--- src/rtl/request_unit.sv ---
// request_unit: sequences instruction fetch, execute and data access, with retire and stall counters
module request_unit #(
    parameter int CNT_W = 16
) (
    input  logic             CLK,
    input  logic             nRST,
    input  logic [31:0]      imemload,
    input  logic             ihit,
    input  logic             dhit,
    input  logic             MemRead,
    input  logic             MemWrite,
    input  logic             halt,
    output logic [31:0]      instr_q,
    output logic             iREN,
    output logic             dREN,
    output logic             dWEN,
    output logic             pc_en,
    output logic             halted,
    output logic [CNT_W-1:0] instr_count,
    output logic [CNT_W-1:0] wait_cycles
);
    typedef enum logic [1:0] {FETCH, EXEC, MEM, HALT} state_t;
    state_t           state_q, state_d;
    logic [CNT_W-1:0] count_q, wait_q;
    logic             stall;
    assign stall       = (state_q == FETCH && !ihit) || (state_q == MEM && !dhit);
    assign halted      = state_q == HALT;
    assign instr_count = count_q;
    assign wait_cycles = wait_q;
    // next state and memory requests; a store wins over a load when both decode
    always_comb begin
        state_d = state_q;
        iREN    = 1'b0;
        dREN    = 1'b0;
        dWEN    = 1'b0;
        pc_en   = 1'b0;
        case (state_q)
            FETCH: begin
                iREN = 1'b1;
                if (ihit) state_d = EXEC;
            end
            EXEC: begin
                if (halt) state_d = HALT;
                else if (MemRead || MemWrite) state_d = MEM;
                else begin
                    pc_en   = 1'b1;
                    state_d = FETCH;
                end
            end
            MEM: begin
                dWEN = MemWrite;
                dREN = MemRead & ~MemWrite;
                if (dhit) begin
                    pc_en   = 1'b1;
                    state_d = FETCH;
                end
            end
            default: ;
        endcase
    end
    // state register; reset drops any in-flight data request at once
    always_ff @(posedge CLK or negedge nRST) begin
        if (!nRST) state_q <= FETCH;
        else       state_q <= state_d;
    end
    // instruction latch, loaded only by a completed fetch
    always_ff @(posedge CLK or negedge nRST) begin
        if (!nRST)                        instr_q <= '0;
        else if (state_q == FETCH && ihit) instr_q <= imemload;
    end
    // retire counter wraps, stall counter saturates
    always_ff @(posedge CLK or negedge nRST) begin
        if (!nRST) begin
            count_q <= '0;
            wait_q  <= '0;
        end else begin
            count_q <= count_q + CNT_W'(pc_en);
            wait_q  <= (stall && !(&wait_q)) ? wait_q + CNT_W'(1) : wait_q;
        end
    end
endmodule

--- config.mk ---
export PLATFORM = ihp-sg13g2
export DESIGN_NAME = request_unit
export DESIGN_NICKNAME = d
export VERILOG_FILES = /design/src/rtl/request_unit.sv
export SDC_FILE = /design/constraint.sdc
export NUM_CORES = 1
export LEC_CHECK = 0
export ABC_AREA = 1
export ABC_CLOCK_PERIOD_IN_PS = 2600
export BUFFER_PORTS_ARGS = -buffer_cell sg13g2_buf_2
export CAP_MARGIN = 30
export CELL_PAD_IN_SITES_DETAIL_PLACEMENT = 2
export CELL_PAD_IN_SITES_GLOBAL_PLACEMENT = 2
export CORE_MARGIN = 24
export CORE_UTILIZATION = 34
export DETAILED_ROUTE_END_ITERATION = 16
export GPL_ROUTABILITY_DRIVEN = 0
export PLACE_DENSITY_LB_ADDON = 0.05
export SLEW_MARGIN = 10
export SYNTH_ARGS = -nofsm -noshare
export SYNTH_HDL_FRONTEND = slang
export SYNTH_SLANG_ARGS = --single-unit
--- constraint.sdc ---
create_clock -name CLK -period 2.6 [get_ports CLK]
set_input_delay 0.65 -clock CLK [delete_from_list [all_inputs] [get_ports CLK]]
set_output_delay 0.65 -clock CLK [all_outputs]
set_load 0.005 [all_outputs]
==> results.sh, run 1 <==
export IMPL_status="finished with violations"
export IMPL_cts_setup_buffers=0
export IMPL_max_vdd_ir_drop_mv=5.47
export IMPL_cts_sinks=66
export IMPL_path_cells="nand3_1 > nor2b_1 > nand2_1 > nor2_1 > nand2_1 > nor2_1 > nand2_1 > nor2b_1 > nand2_1 > nor2b_1 > nand2_1 > nor2b_1 > nand3_1 > nand2_2 > inv_2 > nand2_1 > xnor2_1"
export IMPL_cp_slowest_stage_delay_ns=0.24
export IMPL_holdPathStages=1
export IMPL_synthesis_nets=257
export IMPL_arrival_ns=2.25
export IMPL_wl_metal4_um=6
export IMPL_wl_metal2_um=5570
export IMPL_final_area_um2=6480
export IMPL_gr_usage_all_layers_pct=5.72
export IMPL_die_w_um=169
export IMPL_path_depth=17
export IMPL_final_common_cell="buf_2"
export IMPL_drtPass1Iterations=4
export IMPL_multi_input_area_um2=1570
export IMPL_worstPathRequired_ns=2.80
export IMPL_cts_clk_slew_worst_paths_ns=0.03
export IMPL_slowest_stage="dfrbpq_1"
export IMPL_synth_area_top_cells="dfrbpq_1, mux2_1, xnor2_1"
export IMPL_power_density_nw_per_um2=336
export IMPL_ys_ff_latch=66
export IMPL_cts_tree="built"
export IMPL_row_count=31
export IMPL_ios=108
export IMPL_synthCells=218
export IMPL_clockRootBuffer="buf_4"
export IMPL_num_tap_cells=0
export IMPL_syn_area_per_cell_um2=22.7
export IMPL_clk_path_buf_depth=2
export IMPL_min_period_ns=2.05
export IMPL_finClkSkew_ns=0.00645
export IMPL_final_setup_tns_ns=0
export IMPL_drv_fanout=1
export IMPL_yosysWarningCount=1
export IMPL_postCtsHoldBufs=0
export IMPL_tightestPinTransition_ns=0.257
export IMPL_grt_pass1_vias=2375
export IMPL_antenna_found_initial=0
export IMPL_crit_family="simple AND/OR/NAND/NOR gates"
export IMPL_leakagePower_nw=505
export IMPL_drt_iter0_drc=62
export IMPL_drc_errors=0
export IMPL_slew_limit_headroom_pct=89.8
export IMPL_cpMostUsedCell="nand2_1"
export IMPL_crit_start="wait_cycles[0]"
export IMPL_clkLatencyLatePin_ns=0.33
export IMPL_initial_core_util_pct=35.0
export IMPL_cap_violations=0
export IMPL_final_cell_mix="buf_2, dfrbpq_1, mux2_1"
export IMPL_p_total_w=0.00218
export IMPL_nets=396
export IMPL_syn_cell_area_um2=4940
export IMPL_whs_ns=0.288
export IMPL_place_hpwl_um=9300
export IMPL_cts_resized=0
export IMPL_detail_route_vias_per_cell=5.37
export IMPL_fin_crit_sh_pct=79.0
export IMPL_violations="fanout limit"
export IMPL_syn2layout_area_growth_pct=31.1
export IMPL_drive_above_1_share_pct=36.9
export IMPL_die_h_um=169
export IMPL_end_kind="flop"
export IMPL_max_freq_mhz=487
export IMPL_r2r_cells=17
export IMPL_fillers=906
export IMPL_vias=1980
export IMPL_grt_setup_unrepaired="no"
export IMPL_cp_max_fo=8
export IMPL_routedWlPerCell_um=31.1
export IMPL_finalSetupViolations=0
export IMPL_fin_ws_ns=0.546
export IMPL_grt_max_degree=17
export IMPL_cts_htree_levels=4
export IMPL_final_antenna_net_count=0
export IMPL_numPortBuffers=107
export IMPL_seq_area_um2=3230
export IMPL_post_dp_cell_area_um2=6010
export IMPL_cp_buffers_inverters=1
export IMPL_worstSetupPathType="reg2reg"
export IMPL_crit_end="wait_cycles[12]"
export IMPL_core_area_um2=14100
export IMPL_cts_made_buffers=17
export IMPL_drt_total_wl_um=11500
export IMPL_r2r_slack_ns=0.55
export IMPL_rr_startpoint="wait_cycles[0]"
export IMPL_hold_viol=0
export IMPL_slew_viol_final=0
export IMPL_dieArea_um2=28400
export IMPL_synth_top_area_share_pct=65.4
export IMPL_reg2reg_to="wait_cycles[12]"
export IMPL_dr_wl_metal3_um=5900
export IMPL_synth_cell_types=23
export IMPL_gr_total_overflow=0
export IMPL_n_antenna_cell=0
export IMPL_ys_seq_area_share_pct=65.4
export IMPL_yosys_area_top_type="dfrbpq_1"
export IMPL_critPathLaunchType="flop"
export IMPL_dp_slack_ns=0.211
export IMPL_hold_class="reg2reg"
export IMPL_grt_pass1_wl_um=17600
[routing by layer]
metal   track usage (%)  part of all wire (%)  vias up
Metal1                -                     -     1062
Metal2             12.8                    49      916
Metal3             10.4                    51        2
Metal4                0                 0.052        0
Metal5                0                     0        -
[final cells by class]
| class | count | share of cell area [%] |
|---|---|---|
| Inverter | 19 | 1.79 |
| Clock buffer | 17 | 6.05 |
| Clock inverter | 14 | 1.18 |
| Timing Repair Buffer | 123 | 16.8 |
| Multi-Input combinational cell | 130 | 24.2 |
| Sequential cell | 66 | 49.9 |
[registers in the layout, indices dropped and copies added (netlist names)]
signal / count
instr_q: 32
instr_count: 16
wait_cycles: 16
state_q: 2
[kinds of logic (layout without fill, tap and decap cells)]
family	count (synthesis)	in the layout	share of synthesized area [%]
XOR/XNOR	22	22	6.46
multiplexers	32	32	11.8
AND/OR/NAND/NOR	63	63	11.1
flip-flops	66	66	65.4
AO/OA/AOI/OAI	13	13	2.50
buffers and inverters	22	173	2.79
[worst min path at each step]
stage,endpoint,slack [ns],startpoint
2_1_floorplan,wait_cycles[11],0.27,wait_cycles[11]
3_3_place_gp,wait_cycles[13],0.28,wait_cycles[13]
3_5_place_dp,wait_cycles[11],0.28,wait_cycles[11]
4_1_cts,wait_cycles[11],0.29,wait_cycles[11]
5_1_grt,wait_cycles[11],0.30,wait_cycles[11]
6_report,wait_cycles[11],0.29,wait_cycles[11]
[synth_stat cells (all sizes together)]
master and n:
and3 1, dfrbpq 66, a21oi 6, xor2 9, nor2b 9, and2 1, nand2 21, o21ai 5
inv 19, buf 3, a21o 1, nor3 5, nand4 2, nor2 17, nand3 7, mux2 32
a22oi 1, xnor2 13
[power breakdown]
group | total (W) | internal, W | switching (W)
clock network | 0.000784 | 0.000479 | 0.000305
logic | 0.0000378 | 0.0000174 | 0.0000204
registers | 0.00136 | 0.00136 | 0
total | 0.00218 | 0.00185 | 0.000325
[through the flow]
step,util (%),std cells
after floorplan,-,218
after global placement,42.6,338
after detailed placement,42.6,338
after CTS,45.9,369
after global routing,45.9,369
final,45.9,369
Note: power is estimated with default switching activity, not from simulation.
==> inputs of run 2 (changes only) <==
ABC_AREA = 0   (was 1)
ABC_CLOCK_PERIOD_IN_PS = 2120   (was 2600)
clock period = 2.12 ns   (was 2.6 ns; I/O delays follow)
==> results.sh, run 2 <==
export IMPL_status="finished with violations"
export IMPL_violations="fanout limit"
export IMPL_fin_ws_ns=0.452
export IMPL_seq_area_um2=3230
export IMPL_yosysWarningCount=1
export IMPL_gr_total_overflow=0
export IMPL_n_antenna_cell=0
export IMPL_seqPwrFrac_pct=57.0
export IMPL_syn_cell_area_um2=5130
export IMPL_cap_violations=0
export IMPL_rr_startpoint="state_q[0]"
export IMPL_clkLatencyLatePin_ns=0.33
export IMPL_grt_setup_unrepaired="no"
export IMPL_antenna_found_initial=0
export IMPL_nets=400
export IMPL_p_comb_share_pct=21.2
export IMPL_synth_top_area_share_pct=63.0
export IMPL_drt_iter0_drc=82
export IMPL_postCtsHoldBufs=0
export IMPL_gr_usage_all_layers_pct=5.72
export IMPL_largest_reg_flops=32
export IMPL_hold_viol=0
export IMPL_grt_max_degree=17
export IMPL_vias=2110
export IMPL_clk_path_buf_depth=2
export IMPL_synthesis_nets=259
export IMPL_hold_class="reg2reg"
export IMPL_cts_made_buffers=17
export IMPL_fin_crit_sh_pct=78.7
export IMPL_routedWlPerCell_um=32.0
export IMPL_ys_ff_latch=66
export IMPL_worstSetupPathType="in2out"
export IMPL_row_count=31
export IMPL_crit_end="pc_en"
export IMPL_instances_no_fill=373
export IMPL_whs_ns=0.280
export IMPL_finClkSkew_ns=0.00579
export IMPL_p_int_w=0.00341
export IMPL_final_antenna_net_count=0
export IMPL_syn_area_per_cell_um2=23.3
export IMPL_min_period_ns=1.67
export IMPL_p_sw_share_pct=21.9
export IMPL_die_h_um=171
export IMPL_yosysMostFrequentCell="dfrbpq_1"
export IMPL_detail_route_vias_per_cell=5.66
export IMPL_multi_input_area_um2=1800
export IMPL_r2r_cells=6
export IMPL_ys_seq_area_share_pct=63.0
export IMPL_cts_htree_levels=4
export IMPL_grt_pass1_wl_um=18000
export IMPL_reg2reg_to="instr_q[19]"
export IMPL_cts_setup_buffers=0
export IMPL_drtPass1Iterations=4
export IMPL_ys_top_cells_by_count="dfrbpq_1, mux2_1, nand4_1, xnor2_1, nand2_1"
export IMPL_synth_cell_types=25
export IMPL_cp_max_fo=5
export IMPL_synth_ff_type="dfrbpq_1"
export IMPL_final_common_cell="buf_2"
export IMPL_critPathLaunchType="primary input"
export IMPL_placed_cells=342
export IMPL_drv_fanout=1
export IMPL_final_setup_tns_ns=0
export IMPL_ios=108
export IMPL_worstPathRequired_ns=1.59
export IMPL_dp_slack_ns=0.422
export IMPL_numPortBuffers=107
export IMPL_max_vdd_ir_drop_mv=8.62
export IMPL_power_density_nw_per_um2=655
export IMPL_slew_viol_final=0
export IMPL_power_frac_clock_pct=21.8
export IMPL_die_w_um=171
export IMPL_slew_limit_headroom_pct=85.5
export IMPL_r2r_slack_ns=0.74
export IMPL_leakagePower_nw=515
export IMPL_drive_above_1_share_pct=33.8
export IMPL_drc_errors=0
export IMPL_num_tap_cells=0
export IMPL_final_cell_mix="buf_2, dfrbpq_1, mux2_1"
export IMPL_yosys_area_top_type="dfrbpq_1"
export IMPL_place_hpwl_um=9600
export IMPL_initial_core_util_pct=35.7
export IMPL_max_freq_mhz=600
export IMPL_dieArea_um2=29200
export IMPL_cts_resized=0
export IMPL_synth_area_top_cells="dfrbpq_1, mux2_1, xnor2_1"
export IMPL_end_kind="primary output"
export IMPL_syn2layout_area_growth_pct=30.0
export IMPL_cts_sinks=66
export IMPL_power_switching_w=0.000959
export IMPL_fillers=908
export IMPL_tightestPinTransition_ns=0.364
export IMPL_finalSetupViolations=0
export IMPL_core_area_um2=14400
export IMPL_crit_start="MemWrite"
export IMPL_finalCoreUtilization_pct=46.4
export IMPL_cts_clk_slew_worst_paths_ns=0.03
export IMPL_grt_pass1_vias=2500
export IMPL_cts_tree="built"
export IMPL_drt_total_wl_um=12000
export IMPL_clockRootBuffer="buf_4"
export IMPL_regMostFlops="instr_q"
export IMPL_synthCells=220
export IMPL_arrival_ns=1.14
[run 2: cell count changes after synthesis, sizes merged, moves of 5 or more]
cell | previous run | this run
buf | 3 | 8
nand4 | 2 | 21
mux2 | 32 | 37
xor2 | 9 | 2
xnor2 | 13 | 21
nand2 | 21 | 12
nor2 | 17 | 4
nor2b | 9 | 2
inv | 19 | 7
[run 2: worst min-delay path by stage]
stage                          from               to  slack [ns]  cells past startpoint
floorplan           instr_count[15]  instr_count[15]        0.27                      1
global placement    instr_count[15]  instr_count[15]        0.27                      1
detailed placement  instr_count[15]  instr_count[15]        0.27                      1
CTS                 instr_count[15]  instr_count[15]        0.28                      1
global route        instr_count[15]  instr_count[15]        0.30                      1
finish              instr_count[15]  instr_count[15]        0.28                      1
[run 2: final cells by class]
class                      instances  area share [%]
clock inverter                    14            1.14
multi-input combinational        139            26.9
timing repair buffer             130            17.0
sequential                        66            48.4
inverter                           7           0.571
clock buffer                      17            5.87
[run 2: cells by family (layout without fill, tap and decap cells)]
| logic type | after synthesis | after routing | share of synthesized area, % |
|---|---|---|---|
| simple gates | 68 | 68 | 13.5 |
| flops | 66 | 66 | 63.0 |
| mux | 37 | 37 | 13.1 |
| xor+xnor | 23 | 23 | 6.50 |
| buf+inv | 15 | 168 | 2.01 |
| compound gates | 11 | 11 | 1.98 |
[run 2: stage by stage]
step	power [W]	cell area, µm²
floorplan	0.00292	5130
global placement	0.00345	6210
detailed placement	0.00347	6210
CTS	0.00445	6680
global route	0.00461	6680
finish	0.00437	6680
[run 2: layer usage]
| metal | up-vias | wire length [µm] | global-route usage [%] |
|---|---|---|---|
| Metal1 | 1139 | - | - |
| Metal2 | 967 | 5780 | 12.6 |
| Metal3 | 4 | 6150 | 10.4 |
| Metal4 | 0 | 13 | 0 |
| Metal5 | - | 0 | 0 |
[run 2: power by group through the flow]
stage / logic [W] / registers (W) / clock network, W
after CTS: 0.000963 / 0.00250 / 0.000982
after global routing: 0.00103 / 0.00254 / 0.00105
final: 0.000928 / 0.00249 / 0.000952
after floorplan: 0.000453 / 0.00246 / 0
after detailed placement: 0.000959 / 0.00252 / 0
after global placement: 0.000951 / 0.00250 / 0
[run 2: worst max-delay path, stage by stage]
cell and delay (ns):
buf_2 0.07, or3_1 0.16, o21ai_1 0.23, buf_2 0.15
==> inputs of run 3 (changes only) <==
ABC_CLOCK_PERIOD_IN_PS = 1550   (was 2120)
clock period = 1.55 ns   (was 2.12 ns; I/O delays follow)
==> results.sh, run 3 (synthesis results as in run 2) <==
export IMPL_cts_made_buffers=17
export IMPL_fillers=906
export IMPL_syn2layout_area_growth_pct=31.0
export IMPL_dr_wl_metal3_um=6260
export IMPL_grt_setup_unrepaired="no"
export IMPL_cts_tree="built"
export IMPL_place_hpwl_um=9860
export IMPL_multi_input_area_um2=1800
export IMPL_final_common_cell="buf_2"
export IMPL_antenna_found_initial=0
export IMPL_largest_reg_flops=32
export IMPL_cp_slowest_stage_delay_ns=0.24
export IMPL_fin_crit_sh_pct=89.8
export IMPL_max_freq_mhz=718
export IMPL_ios=108
export IMPL_leakagePower_nw=514
export IMPL_n_antenna_cell=0
export IMPL_seq_area_um2=3230
export IMPL_cts_resized=0
export IMPL_final_setup_tns_ns=0
export IMPL_drtPass1Iterations=3
export IMPL_grt_max_degree=17
export IMPL_slowest_stage="dfrbpq_1"
export IMPL_clockRootBuffer="buf_4"
export IMPL_die_h_um=171
export IMPL_hold_viol=0
export IMPL_routedWlPerCell_um=32.6
export IMPL_drc_errors=0
export IMPL_drive_above_1_share_pct=36.0
export IMPL_gr_total_overflow=0
export IMPL_cp_max_fo=7
export IMPL_cts_htree_levels=4
export IMPL_end_kind="primary output"
export IMPL_die_w_um=171
export IMPL_postCtsHoldBufs=0
export IMPL_crit_family="flip-flops"
export IMPL_status="finished with violations"
export IMPL_clkLatencyLatePin_ns=0.33
export IMPL_slew_limit_headroom_pct=86.0
export IMPL_grt_pass1_wl_um=18400
export IMPL_nets=402
export IMPL_numPortBuffers=107
export IMPL_final_cell_mix="buf_2, dfrbpq_1, mux2_1"
export IMPL_gr_usage_all_layers_pct=5.83
export IMPL_row_count=31
export IMPL_cap_violations=0
export IMPL_max_vdd_ir_drop_mv=12.2
export IMPL_clk_path_buf_depth=2
export IMPL_vias=2117
export IMPL_drt_iter0_drc=53
export IMPL_drv_fanout=1
export IMPL_worstPathRequired_ns=1.16
export IMPL_path_cells="nand2b_1 > o21ai_1 > buf_2"
export IMPL_cts_clk_slew_worst_paths_ns=0.03
export IMPL_initial_core_util_pct=35.7
export IMPL_power_density_nw_per_um2=897
export IMPL_whs_ns=0.222
export IMPL_num_tap_cells=0
export IMPL_wl_metal2_um=5980
export IMPL_cts_setup_buffers=0
export IMPL_arrival_ns=1.00
export IMPL_cp_buffers_inverters=1
export IMPL_critPathLaunchType="flop"
export IMPL_grt_pass1_vias=2479
export IMPL_wl_metal4_um=0
export IMPL_hold_class="in2reg"
export IMPL_detail_route_vias_per_cell=5.65
export IMPL_tightestPinTransition_ns=0.351
export IMPL_worstSetupPathType="reg2out"
export IMPL_drt_total_wl_um=12200
export IMPL_finClkSkew_ns=0.00254
export IMPL_core_area_um2=14400
export IMPL_slew_viol_final=0
export IMPL_violations="fanout limit"
export IMPL_final_antenna_net_count=0
export IMPL_regMostFlops="instr_q"
export IMPL_cts_sinks=66
export IMPL_finalSetupViolations=0
export IMPL_dieArea_um2=29200
export IMPL_min_period_ns=1.39
[run 3: cell types whose count changed in the layout (fill, tap and decap cells not counted)]
cell,change
buf_2,+7
buf_4,+1
buf_8,+1
buf_1,-7
[run 3: layer usage]
metal	GRT usage (%)	part of all wire [%]	vias up
Metal5	0	0	-
Metal4	0	0	0
Metal3	10.4	51	0
Metal2	13.2	49	976
Metal1	-	-	1141
[run 3: power breakdown]
part	internal [W]	switching [W]	total [W]
Sequential	0.00312	0.000278	0.00340
Clock	0.000804	0.000505	0.00131
Combinational	0.000773	0.000549	0.00132
Total	0.00470	0.00133	0.00603
[run 3: area by class of cell]
type,count,share of cell area (%)
flip-flops and latches,66,48.1
clock buffers,17,5.83
inverters,7,0.566
repair buffers,132,17.7
clock inverters,14,1.13
multi-input cells,139,26.7
[run 3: metrics by stage]
stage	worst slack (ns)	util (%)	total power [W]	instance area [µm²]	cells
floorplan	0.259	-	0.00399	5130	220
global placement	0.133	43.5	0.00475	6260	344
detailed placement	0.114	43.5	0.00479	6260	344
CTS	0.107	46.7	0.00612	6730	375
global route	0.0133	46.7	0.00637	6730	375
finish	0.158	46.7	0.00603	6730	375
[run 3: final timing paths]
path                       slack (ns)         endpoint             from  cells after the start
min in group asynchronous        0.31   wait_cycles[8]             nRST                      1
hold reg to reg                  0.29  instr_count[15]  instr_count[15]                      1
hold / removal                   0.22       state_q[1]             dhit                      2
setup / recovery                 0.16            pc_en       state_q[1]                      3
setup reg to reg                 0.26   wait_cycles[9]       state_q[1]                      4
max in group asynchronous        0.84       state_q[0]             nRST                      3
